<file path="config.mk">
export PLATFORM = ihp-sg13g2
export DESIGN_NAME = axis_rx_buffer
export DESIGN_NICKNAME = d
export VERILOG_FILES = /design/src/rtl/axis_rx_pkg.sv /design/src/rtl/axis_rx_fifo_mem.sv /design/src/rtl/axis_rx_buffer.sv
export SDC_FILE = /design/constraint.sdc
export NUM_CORES = 1
export LEC_CHECK = 0
export CORE_MARGIN = 25
export CORE_UTILIZATION = 45
export DETAILED_ROUTE_END_ITERATION = 10
export DONT_BUFFER_PORTS = 1
export GPL_TIMING_DRIVEN = 0
export REMOVE_ABC_BUFFERS = 1
export SLEW_MARGIN = 10
export SYNTH_ARGS = -nofsm -noshare
export SYNTH_HDL_FRONTEND = slang
export SYNTH_SLANG_ARGS = --single-unit
</file>
<file path="constraint.sdc">
create_clock -name ACLK -period 2.4 [get_ports ACLK]
set_input_delay 0.36 -clock ACLK [delete_from_list [all_inputs] [get_ports ACLK]]
set_output_delay 0.36 -clock ACLK [all_outputs]
set_load 0.01 [all_outputs]
</file>
<file path="src/rtl/axis_rx_pkg.sv">
// Shared constants and helpers for the AXI-Stream receive buffer.
// The stored beat word is packed MSB to LSB as {user, dest, id, last, strb, keep, data}.
package axis_rx_pkg;

    localparam int DROP_W = 8;

    function automatic int fifo_addr_w(input int depth);
        return (depth < 2) ? 1 : $clog2(depth);
    endfunction

    function automatic int beat_w(input int dw, input int iw, input int dsw, input int uw);
        return uw + dsw + iw + 1 + 2 * (dw / 8) + dw;
    endfunction

endpackage

</file>
<file path="src/rtl/axis_rx_fifo_mem.sv">
// DEPTH x W register array: synchronous write, combinational read at the read pointer.
module axis_rx_fifo_mem #(
    parameter int DEPTH = 16,
    parameter int W     = 8,
    parameter int AW    = 4
) (
    input  logic          clk,
    input  logic          we,
    input  logic [AW-1:0] waddr,
    input  logic [W-1:0]  wdata,
    input  logic [AW-1:0] raddr,
    output logic [W-1:0]  rdata
);

    logic [W-1:0] mem [DEPTH];

    always_ff @(posedge clk) begin
        if (we) mem[waddr] <= wdata;
    end

    assign rdata = mem[raddr];

endmodule

</file>
<file path="src/rtl/axis_rx_buffer.sv">
// AXI-Stream sink: FWFT beat buffer with null-beat filter, packet counter
// and a sticky flag for transmitter handshake-stability violations.
module axis_rx_buffer
    import axis_rx_pkg::*;
#(
    parameter int TDATA_WIDTH = 8,
    parameter int TDEST_WIDTH = 8,
    parameter int TUSER_WIDTH = 1,
    parameter int TID_WIDTH   = 8,
    parameter int DEPTH       = 16
) (
    input  logic                           ACLK,
    input  logic                           ARESET,
    input  logic                           TVALID,
    output logic                           TREADY,
    input  logic [TDATA_WIDTH-1:0]         TDATA,
    input  logic [TDATA_WIDTH/8-1:0]       TKEEP,
    input  logic [TDATA_WIDTH/8-1:0]       TSTRB,
    input  logic                           TLAST,
    input  logic [TID_WIDTH-1:0]           TID,
    input  logic [TDEST_WIDTH-1:0]         TDEST,
    input  logic [TUSER_WIDTH-1:0]         TUSER,
    output logic                           m_valid,
    input  logic                           m_ready,
    output logic [TDATA_WIDTH-1:0]         m_data,
    output logic [TDATA_WIDTH/8-1:0]       m_keep,
    output logic [TDATA_WIDTH/8-1:0]       m_strb,
    output logic                           m_last,
    output logic [TID_WIDTH-1:0]           m_id,
    output logic [TDEST_WIDTH-1:0]         m_dest,
    output logic [TUSER_WIDTH-1:0]         m_user,
    output logic [$clog2(DEPTH+1)-1:0]     level,
    output logic [$clog2(DEPTH+1)-1:0]     pkt_count,
    output logic [DROP_W-1:0]              drop_count,
    output logic                           err_stable
);

    localparam int AW = fifo_addr_w(DEPTH);
    localparam int LW = $clog2(DEPTH + 1);
    localparam int BW = beat_w(TDATA_WIDTH, TID_WIDTH, TDEST_WIDTH, TUSER_WIDTH);
    localparam logic [LW-1:0] FULL_LVL = LW'(DEPTH);

    logic [AW-1:0] wr_ptr, rd_ptr;
    logic [LW-1:0] level_nxt;
    logic          tready_q;
    logic          accept, is_null, push, pop;
    logic          pend;
    logic [BW-1:0] wr_word, rd_word, head_word, held_word;

    assign TREADY  = tready_q;
    assign accept  = TVALID & tready_q;
    assign is_null = (TKEEP == '0) & ~TLAST;
    assign push    = accept & ~is_null;
    assign m_valid = (level != '0);
    assign pop     = m_valid & m_ready;
    assign wr_word = {TUSER, TDEST, TID, TLAST, TSTRB, TKEEP, TDATA};

    // Head fields read as zero whenever the buffer is empty, including in reset.
    assign head_word = m_valid ? rd_word : '0;
    assign {m_user, m_dest, m_id, m_last, m_strb, m_keep, m_data} = head_word;

    axis_rx_fifo_mem #(
        .DEPTH (DEPTH),
        .W     (BW),
        .AW    (AW)
    ) u_mem (
        .clk   (ACLK),
        .we    (push),
        .waddr (wr_ptr),
        .wdata (wr_word),
        .raddr (rd_ptr),
        .rdata (rd_word)
    );

    always_comb begin
        level_nxt = level;
        if (push & ~pop)      level_nxt = level + LW'(1);
        else if (pop & ~push) level_nxt = level - LW'(1);
    end

    always_ff @(posedge ACLK or posedge ARESET) begin
        if (ARESET) begin
            wr_ptr     <= '0;
            rd_ptr     <= '0;
            level      <= '0;
            pkt_count  <= '0;
            drop_count <= '0;
            tready_q   <= 1'b0;
        end else begin
            if (push) wr_ptr <= wr_ptr + AW'(1);
            if (pop)  rd_ptr <= rd_ptr + AW'(1);
            level    <= level_nxt;
            // Registered full: TREADY never follows TVALID combinationally.
            tready_q <= (level_nxt != FULL_LVL);
            if ((push & TLAST) & ~(pop & m_last))
                pkt_count <= pkt_count + LW'(1);
            else if ((pop & m_last) & ~(push & TLAST))
                pkt_count <= pkt_count - LW'(1);
            if (accept & is_null & ~&drop_count)
                drop_count <= drop_count + DROP_W'(1);
        end
    end

    // A beat offered without TREADY must reappear unchanged on the next edge.
    always_ff @(posedge ACLK or posedge ARESET) begin
        if (ARESET) begin
            pend       <= 1'b0;
            err_stable <= 1'b0;
        end else begin
            pend <= TVALID & ~tready_q;
            if (pend && (!TVALID || (wr_word != held_word)))
                err_stable <= 1'b1;
        end
    end

    always_ff @(posedge ACLK) begin
        held_word <= wr_word;
    end

endmodule

</file>
==> summary.txt, run 1 <==
Setup path
  – CP Launch Type: flip-flop
  – Max stage delay on crit path: 0.39 ns
  – Critical path cell sequence: nand2_2 -> nor2_2 -> buf_1 -> nand3_1 -> nor2_1 -> buf_1 -> buf_2 -> mux2_1
  – CP endpoint kind: flip-flop
  – Reg2reg setup slack: 0.12 ns
  – Top cell by count, worst path: buf_1
  – WS Path Type: reg -> reg
  – Worst Path Arrival: 2.48 ns
  – Max stage delay cell, worst path: buf_1
  – Crit path required time: ~2.6 ns
  – CP max FO: 8

STA
  – Final period utilization: 0.951
  – Slack of the critical path: roughly 0.12 ns
  – Final setup violation count: 0
  – Slew @ Worst Pin: 0.614 ns
  – Max-fanout violation count: 1
  – RSZ-0062 raised after global routing: false
  – Peak Freq: 438 MHz
  – Tmin final: 2.28 ns
  – Pins Over Slew Limit: 0
  – Final hold violations: 0
  – Worst Skew: 0.0108 ns
  – Min Hold Slack: roughly 0.075 ns
  – Rel. slew slack: 0.755

Yosys
  – Cell taking the most area after synthesis: dfrbpq_1
  – Seq/Total Area, Yosys: 0.581
  – Synth Register Bits: 505
  – Top cells by area, synth: dfrbpq_1, mux2_1, mux4_1, buf_8, buf_1
  – Mean Syn Cell Area: 29.0 um2
  – Synth Instances: 1,470
  – Post-synth top flop: dfrbpq_1
  – Post-synthesis cell area: between 40,000 and 50,000 um2
  – Synth top cells by count: dfrbpq_1, mux2_1, mux4_1
  – Synth top area share: 0.581
  – Yosys Warn Count: 1
  – Synth cell types: 35
  – Most frequent cell after synthesis: dfrbpq_1

Routing
  – Initial DRC Count: ~570
  – Detail-routed via count per cell: 6.19
  – Antenna-violating nets left: 0
  – Vias: 12,400
  – DRT Pass-1 Iters: 5
  – Routed WL per cell: roughly 40 um
  – # DRC: 0
  – Wirelength, routed: between 70,000 and 80,000 um

Finish
  – Antenna Diode Count: 0
  – Fin cells: approximately 2,000
  – Area of the multi-input gates: 15,600 um2
  – Sequential cell area: 24,700 um2
  – FILL cells: 4,617
  – Fin util: 0.525
  – Final Net Count: 2,032
  – Share of cells above drive strength 1: 0.0620
  – Area growth from synthesis to layout: 14.3%

Die
  – I/O pin total: 81
  – Initial core utilization: 0.459
  – # rows: 80
  – Die Span X: 358 um
  – Tap cells: 0
  – Die height: 358 um
  – Core region area: 92,800 um2
  – Die Area: 128,000 um2

Pwr
  – Worst VDD drop: around 14,000 uV
  – Register share of total power: 0.529
  – Int Pwr: approximately 26 mW
  – Clock share of power: 0.224
  – Part of the power in combinational logic: 0.248
  – Total power: between 30 and 40 mW
  – Leakage power: 3130 nW
  – Net Sw Power: 6.95 mW
  – Sw frac: 0.208
  – Pwr/cell area: 687 nW/um2

Global routing
  – Initial antenna violation count: 0
  – First-pass GRT wire length: roughly 110,000 um
  – Vias in the first global route: between 10,000 and 15,000
  – Overflow after GRT: 0
  – GRT Total Usage: 0.0803
  – Pin count of the biggest net entering global routing: 22

Placed design
  – Cells after DPL: 1,917
  – Placer congestion estimate: 0.499
  – PortBufs: 0
  – DP Worst Slack: -0.118 ns
  – Dpl hpwl: 55,500 um

Clock tree
  – Num CTS Buffers: 81
  – CTS tree: built
  – Sink Count: 505
  – H-tree depth: 4
  – Clk slew on worst S/H paths: 0.02 ns
  – CTS Buffer Depth: 3
  – Root buffer cell: buf_16
  – Skew-Pair Late Insertion Delay: 0.32 ns

Min path
  – Hold Path Class: in -> reg

Run
  – Max cap viols: 0

Outcome
  – Failing checks: fanout limit
  – Status: complete, but fails checks
-- path summary, 6_finish.rpt --
kind,startpoint,end,cells past startpoint
worst max-delay path,TREADY$_DFF_PP0_,u_mem.mem[15][22]$_DFFE_PP_,8
worst min-delay path,TDEST[3],held_word[22]$_DFF_P_,0
worst max register to register,TREADY$_DFF_PP0_,u_mem.mem[15][22]$_DFFE_PP_,8
worst min register to register,pend$_DFF_PP0_,err_stable$_DFFE_PP0P_,1
max in group asynchronous,ARESET,pkt_count[2]$_DFFE_PP0P_,4
min in group asynchronous,ARESET,pkt_count[4]$_DFFE_PP0P_,2
-- registers in the layout, indices dropped and copies added (netlist names) --
signal,count
rd_ptr,4
err_stable,1
level,5
held_word,28
wr_ptr,4
drop_count,8
TREADY,1
u_mem.mem,448
pkt_count,5
pend,1
-- kinds of logic (layout without fill, tap and decap cells) --
logic type / count (synthesis) / in the layout / synth area share
simple gates: 125 / 125 / 0.0271
other cells: 1 / 476 / 0.000170
flops: 505 / 505 / 0.581
xor+xnor: 51 / 51 / 0.0174
compound gates: 23 / 23 / 0.00537
mux: 593 / 593 / 0.317
buf+inv: 172 / 227 / 0.0519
-- timing repair --
action	CTS	global route
setup endpoints to repair	36	43
hold buffers	0	0
gates resized for setup	22	15
setup buffers	0	0
-- final cells by class --
class / count / area share
clock buffers: 82 / 0.0764
tie cells: 476 / 0.0710
repair buffers: 135 / 0.0220
multi-input cells: 792 / 0.321
inverters: 9 / 0.00108
clock inverters: 1 / 0.000112
flip-flops and latches: 505 / 0.508
-- power groups by stage --
stage               combinational [mW]  sequential, mW  clock, mW
CTS                               8.42            17.7       7.51
detailed placement                8.34            17.8          0
global route                      8.92            17.9       7.80
finish                            8.28            17.7       7.47
global placement                  7.93            18.2          0
floorplan                         7.03            17.8          0
-- layer usage --
layer	wire length (um)	up-vias	global-route usage
Metal1	-	6487	-
Metal2	40800	5789	0.185
Metal3	37800	104	0.139
Metal4	827	0	0.000793
Metal5	0	-	0
-- cells in the final DEF, fill, tap and decap left out, types with 5 or more instances in the layout --
master and count:
buf_2 23, mux2_1 456, nand3_1 7, inv_1 8, xor2_1 19, nor3_1 6, nand2_1 20, buf_4 7
nand4_1 9, nor2b_1 9, and2_1 33, nor4_1 6, o21ai_1 9, buf_16 82, nor2_1 12, xnor2_1 32
tiehi 476, buf_1 105, a21oi_1 7, mux4_1 137, nand2b_1 5, dfrbpq_1 505
-- worst max-delay path, delay by kind of cell (launching register included) --
| kind | cells | cell delay (ns) |
|---|---|---|
| buf+inv | 3 | 0.87 |
| simple gates | 4 | 0.83 |
| flops | 1 | 0.25 |
| mux | 1 | 0.21 |
-- through the flow --
step	setup TNS (ns)	area, um2
final	0	48700
after floorplan	-84.99	43900
after detailed placement	-1.67	44800
after CTS	0	48600
after global routing	0	48700
after global placement	-501.54	43900
Note: power is estimated with default switching activity, not from simulation.
==> run 2: changes to the inputs <==
- BUFFER_PORTS_ARGS: unset -> -buffer_cell sg13g2_buf_1
- CORE_MARGIN: 25 -> unset
- DONT_BUFFER_PORTS: 1 -> unset
- clock period: 2.4 -> 2.9 ns (I/O delays scaled with it)
==> run 2 against run 1 <==
The run still ends with fanout limit unresolved. Register-to-register slack improved by 0.45 ns. Global-route usage rose by 0.96 points. Worst setup slack gained 0.073 ns. Worst hold slack better by 0.20 ns. Clock power decreased by 17%. Clock skew down 0.0067 ns. Largest cell class unchanged. Power shrank 16%. Utilization is 0.38 points higher. Wire length up 1.9%. Design area rose by 2.1%.
==> summary.txt, run 2 (synthesized netlist as in run 1, its figures left out) <==
Pwr
  – Int Pwr: 22.1 mW
  – Sw frac: 0.211
  – Part of the power in combinational logic: 0.258
  – Net Sw Power: 5.90 mW
  – Pwr/cell area: 563 nW/um2
  – Register share of total power: 0.520
  – Clock share of power: 0.222
  – Leakage power: 3130 nW
  – Worst VDD drop: ~16,000 uV

Setup path
  – Worst Path Arrival: 2.27 ns
  – Reg2reg setup slack: about 0.57 ns
  – CP endpoint kind: output pin
  – WS Path Type: reg -> out
  – Critical R2R Capture: pkt_count[4]$_DFFE_PP0P_
  – Worst Reg2Reg Path Length in Cells: 9
  – RR Startpoint: rd_ptr[0]$_DFFE_PP0P_
  – CP max FO: 8
  – CP Launch Type: flip-flop
  – Crit path required time: 2.47 ns

STA
  – Max-fanout violation count: 1
  – Min Hold Slack: 0.273 ns
  – Final period utilization: 0.934
  – Peak Freq: about 370 MHz
  – RSZ-0062 raised after global routing: false
  – Final setup violation count: 0
  – Tmin final: 2.71 ns
  – Pins Over Slew Limit: 0
  – Slew @ Worst Pin: ~0.59 ns
  – Rel. slew slack: 0.765
  – Final hold violations: 0
  – Worst Skew: 0.00406 ns

Die
  – Die Area: 117,000 um2
  – Tap cells: 0
  – # rows: between 80 and 90
  – Die Span X: 343 um
  – Die height: 343 um
  – Initial core utilization: 0.453
  – Core region area: between 90,000 and 100,000 um2
  – I/O pin total: between 80 and 90

Placed design
  – PortBufs: 80
  – Dpl hpwl: approximately 57,000 um
  – Cells after DPL: 2,071
  – Placer congestion estimate: about 0.45

Min path
  – Hold-critical path depth: 1
  – Hold Crit Endpoint: pkt_count[4]$_DFFE_PP0P_
  – Hold_sp: pkt_count[4]$_DFFE_PP0P_
  – Hold Path Class: reg -> reg

Routing
  – Antenna-violating nets left: 0
  – Wirelength, routed: 81,000 um
  – DRT Pass-1 Iters: 5
  – Vias: 13,100
  – Detail-routed via count per cell: 6.06
  – # DRC: 0
  – Initial DRC Count: ~550
  – Routed WL per cell: 37.6 um

Finish
  – Regs by FF count: u_mem.mem x448, held_word x28, drop_count x8
  – Biggest register: u_mem.mem
  – FILL cells: about 4,800
  – Share of cells above drive strength 1: 0.0474
  – Final Net Count: 2,186
  – Area growth from synthesis to layout: 16.7%
  – Fin util: 0.528
  – Most common cell after layout, fill and taps aside: dfrbpq_1
  – Area of the multi-input gates: 15,600 um2
  – Sequential cell area: 24,700 um2
  – Most frequent cells in the layout: dfrbpq_1, tiehi, mux2_1
  – Fin cells: ~2,200
  – Antenna Diode Count: 0
  – Max FFs per register: between 400 and 500

Global routing
  – Initial antenna violation count: 0
  – GRT Total Usage: 0.0899
  – First-pass GRT wire length: 119,000 um
  – Vias in the first global route: ~14,000
  – Overflow after GRT: 0
  – Pin count of the biggest net entering global routing: 17

Outcome
  – Status: complete, but fails checks
  – Failing checks: fanout limit

Clock tree
  – CTS tree: built
  – Post CTS Setup Buffer Count: 0
  – Sink Count: 505
  – Skew-Pair Late Insertion Delay: between 0.3 and 0.4 ns
  – Clk slew on worst S/H paths: 0.02 ns
  – Num CTS Buffers: approximately 80
  – CTS Buffer Depth: 3
  – H-tree depth: 4
  – Root buffer cell: buf_16

Run
  – Max cap viols: 0
[run 2: layer usage]
metal | routed length [um] | share of wire | vias to the layer above | GRT usage
Metal5 | 0 | 0 | - | 0
Metal4 | 1160 | 0.014 | 0 | 0.000899
Metal3 | 36800 | 0.45 | 141 | 0.148
Metal1 | - | - | 6793 | -
Metal2 | 43000 | 0.53 | 6127 | 0.217
[run 2: what timing repair did]
item / 4_1_cts / 5_1_grt
setup endpoints to repair: 7 / 7
hold buffers: 0 / 0
gates cloned: 0 / 0
gates resized for setup: 4 / 4
[run 2: power by group through the flow]
stage / Combinational [mW] / Clock, mW / Sequential (mW)
2_1_floorplan: 6.12 / 0 / 14.7
3_3_place_gp: 7.32 / 0 / 15.1
3_5_place_dp: 7.27 / 0 / 14.6
4_1_cts: 7.33 / 6.25 / 14.6
5_1_grt: 7.77 / 6.49 / 14.8
6_report: 7.23 / 6.20 / 14.6
[run 2: final cells by class]
class | instances | area share
Tie cell | 476 | 0.0695
Inverter | 9 | 0.00106
Timing Repair Buffer | 289 | 0.0425
Clock inverter | 1 | 0.000110
Multi-Input combinational cell | 792 | 0.314
Clock buffer | 82 | 0.0748
Sequential cell | 505 | 0.498
[run 2: through the flow]
step,instance area (um2),setup WS [ns],total power [mW],setup TNS (ns)
floorplan,43900,-1.81,20.9,-63.56
global placement,44400,-3.57,22.5,-528.32
detailed placement,46000,0.144,21.9,0
CTS,49700,0.00904,28.1,0
global route,49700,0.0231,29.0,0
finish,49700,0.191,28.0,0
[run 2: worst max path at each step]
| stage | from | to | slack [ns] | cells past startpoint |
|---|---|---|---|---|
| final | rd_ptr[0]$_DFFE_PP0P_ | m_strb | 0.19 | 8 |
| after global routing | rd_ptr[0]$_DFFE_PP0P_ | m_strb | 0.02 | 8 |
| after CTS | rd_ptr[0]$_DFFE_PP0P_ | m_dest[7] | 0.009 | 7 |
| after detailed placement | rd_ptr[0]$_DFFE_PP0P_ | m_dest[1] | 0.14 | 8 |
| after global placement | rd_ptr[0]$_DFFE_PP0P_ | m_data[5] | -3.57 | 4 |
| after floorplan | rd_ptr[0]$_DFFE_PP0P_ | m_data[0] | -1.81 | 3 |
[run 2: critical path, stage by stage, from the launching register on]
cell and delay, ns:
dfrbpq_1 0.25, buf_1 0.23, buf_1 0.22, buf_2 0.28, buf_2 0.29, mux4_1 0.30
mux4_1 0.20, and2_1 0.09, buf_1 0.09
==> run 3: changes to the inputs <==
- ABC_CLOCK_PERIOD_IN_PS: unset -> 2900
- BUFFER_PORTS_ARGS: -buffer_cell sg13g2_buf_1 -> -buffer_cell sg13g2_buf_2
- CTS_BUF_LIST: unset -> sg13g2_buf_8
==> run 3 against run 2 <==
The run still ends with fanout limit unresolved. Sequential cell count unchanged. Power is 8.3% lower. Utilization fell by 1.8 points. Via count shrank 1.4%. Wire length is 2.1% lower. Non-clock buffer count decreased by 2. Clock power fell by 39%. Global-route usage down 0.22 points. Fmax is 2.2% lower. Count of clock-buffer cells in the layout is 1 lower.
==> summary.txt, run 3 (synthesized netlist as in run 1, its figures left out) <==
Routing
  – Highest Signal Layer: Metal5
  – Routed WL per cell: 36.8 um
  – Antenna-violating nets left: 0
  – Metal4 Wirelength: 1060 um
  – Metal3 wire len: 36,500 um
  – DRT Pass-1 Iters: 4
  – WL Metal2: 41,700 um
  – Wirelength, routed: between 70,000 and 80,000 um
  – Vias: 12,900
  – # DRC: 0
  – Initial DRC Count: 567
  – Detail-routed via count per cell: 5.98

STA
  – Final hold violations: 0
  – Max-fanout violation count: 1
  – Rel. slew slack: 0.785
  – Tmin final: 2.77 ns
  – Final period utilization: 0.955
  – Final TNS setup: 0 ns
  – Final setup violation count: 0
  – Pins Over Slew Limit: 0
  – Slew @ Worst Pin: 0.540 ns
  – Min Hold Slack: about 0.28 ns
  – Worst Skew: 0.00570 ns
  – Peak Freq: approximately 360 MHz
  – RSZ-0062 raised after global routing: false

Die
  – Tap cells: 0
  – Die height: 343 um
  – Die Area: 117,000 um2
  – Initial core utilization: 0.453
  – # rows: ~80
  – I/O pin total: 81
  – Die Span X: 343 um
  – Core region area: 94,100 um2

Min path
  – Hold_sp: pkt_count[4]$_DFFE_PP0P_
  – Hold Path Class: reg -> reg
  – Hold Crit Endpoint: pkt_count[4]$_DFFE_PP0P_
  – Hold-critical path depth: 1

Setup path
  – CP endpoint kind: output pin
  – Worst Path Arrival: 2.33 ns
  – Critical R2R Capture: u_mem.mem[13][0]$_DFFE_PP_
  – WS Path Type: reg -> out
  – Setup crit start: rd_ptr[0]$_DFFE_PP0P_
  – CP max FO: 8
  – Worst Reg2Reg Path Length in Cells: 8
  – RR Startpoint: TREADY$_DFF_PP0_
  – Reg2reg setup slack: ~0.62 ns
  – Crit path required time: about 2.5 ns
  – CP Launch Type: flip-flop

Placed design
  – Placer congestion estimate: 0.454
  – PortBufs: 80
  – Dpl hpwl: 56,100 um
  – Cells after DPL: 2,069

Global routing
  – Overflow after GRT: 0
  – GRT Total Usage: 0.0877
  – Initial antenna violation count: 0
  – Pin count of the biggest net entering global routing: 17
  – First-pass GRT wire length: 116,000 um
  – Vias in the first global route: 14,300

Outcome
  – Failing checks: fanout limit
  – Status: complete, but fails checks

Finish
  – Antenna Diode Count: 0
  – Fin util: 0.511
  – Fin cells: 2,152
  – Most frequent cells in the layout: dfrbpq_1, tiehi, mux2_1
  – Share of cells above drive strength 1: 0.0822
  – Final Net Count: around 2,200
  – Max FFs per register: 448
  – Biggest register: u_mem.mem
  – Most common cell after layout, fill and taps aside: dfrbpq_1
  – Regs by FF count: u_mem.mem x448, held_word x28, drop_count x8
  – FILL cells: 4,900
  – Area growth from synthesis to layout: 12.8%

Pwr
  – Pwr/cell area: 534 nW/um2
  – Register share of total power: 0.566
  – Leakage power: 3190 nW
  – Clock share of power: 0.148
  – Sw frac: 0.215
  – Net Sw Power: 5.51 mW
  – Part of the power in combinational logic: 0.286
  – Worst VDD drop: 5640 uV
  – Int Pwr: between 20 and 25 mW

Clock tree
  – Skew-Pair Late Insertion Delay: between 0.3 and 0.4 ns
  – Root buffer cell: buf_8
  – Sink Count: 505
  – Num CTS Buffers: 81
  – H-tree depth: 4
  – CTS tree: built
  – Clk slew on worst S/H paths: 0.03 ns
  – Hold Buf Count CTS: 0
  – CTS Buffer Depth: 3

Run
  – Max cap viols: 0
[run 3: cell types whose count changed in the layout (fill, tap and decap cells not counted)]
cell / change
buf_8: +81
buf_16: -82
buf_1: -77
buf_2: +75
inv_8: +1
[run 3: worst max-delay path by stage]
stage | to | slack [ns]
2_1_floorplan | m_data[0] | -1.81
3_3_place_gp | m_dest[1] | -3.57
3_5_place_dp | u_mem.mem[13][19]$_DFFE_PP_ | -0.13
4_1_cts | m_last | 0.10
5_1_grt | m_strb | 0.01
6_report | m_dest[1] | 0.13
[run 3: power groups by stage]
stage / clock (mW) / sequential (mW) / combinational (mW)
after floorplan: 0 / 14.7 / 6.12
after global placement: 0 / 15.1 / 7.43
after detailed placement: 0 / 14.6 / 7.37
after CTS: 3.84 / 14.5 / 7.43
after global routing: 4.10 / 14.7 / 7.87
final: 3.80 / 14.5 / 7.34
[run 3: area by class of cell]
type | count | area (um2) | share of cell area
multi-input cells | 792 | 15600 | 0.325
repair buffers | 287 | 2230 | 0.0465
clock inverters | 2 | 23.6 | 0.000491
clock buffers | 81 | 1910 | 0.0398
flip-flops and latches | 505 | 24700 | 0.515
inverters | 9 | 52.6 | 0.00110
tie cells | 476 | 3450 | 0.0719
[run 3: through the flow]
| stage | power [mW] | worst slack (ns) | area, um2 |
|---|---|---|---|
| floorplan | 20.9 | -1.81 | 43900 |
| global placement | 22.6 | -3.57 | 44600 |
| detailed placement | 22.0 | -0.126 | 46100 |
| CTS | 25.8 | 0.100 | 48000 |
| global route | 26.7 | 0.0129 | 48000 |
| finish | 25.6 | 0.131 | 48000 |
[run 3: layer usage]
metal,global-route usage,up-vias
Metal5,0,-
Metal1,-,6784
Metal2,0.208,5959
Metal4,0.00126,4
Metal3,0.147,129
[run 3: worst max-delay path, stage by stage, from the launching register on]
cell	delay, ns
dfrbpq_1	0.17
buf_1	0.19
buf_1	0.21
buf_1	0.38
buf_2	0.33
mux4_1	0.30
mux4_1	0.19
and2_1	0.11
buf_2	0.09
[run 3: timing repair]
action                                 in CTS  in global routing
setup buffers                               0                  0
setup endpoints to repair                   4                  1
endpoints found under the hold margin       0                  0
gates resized for setup                     2                  1
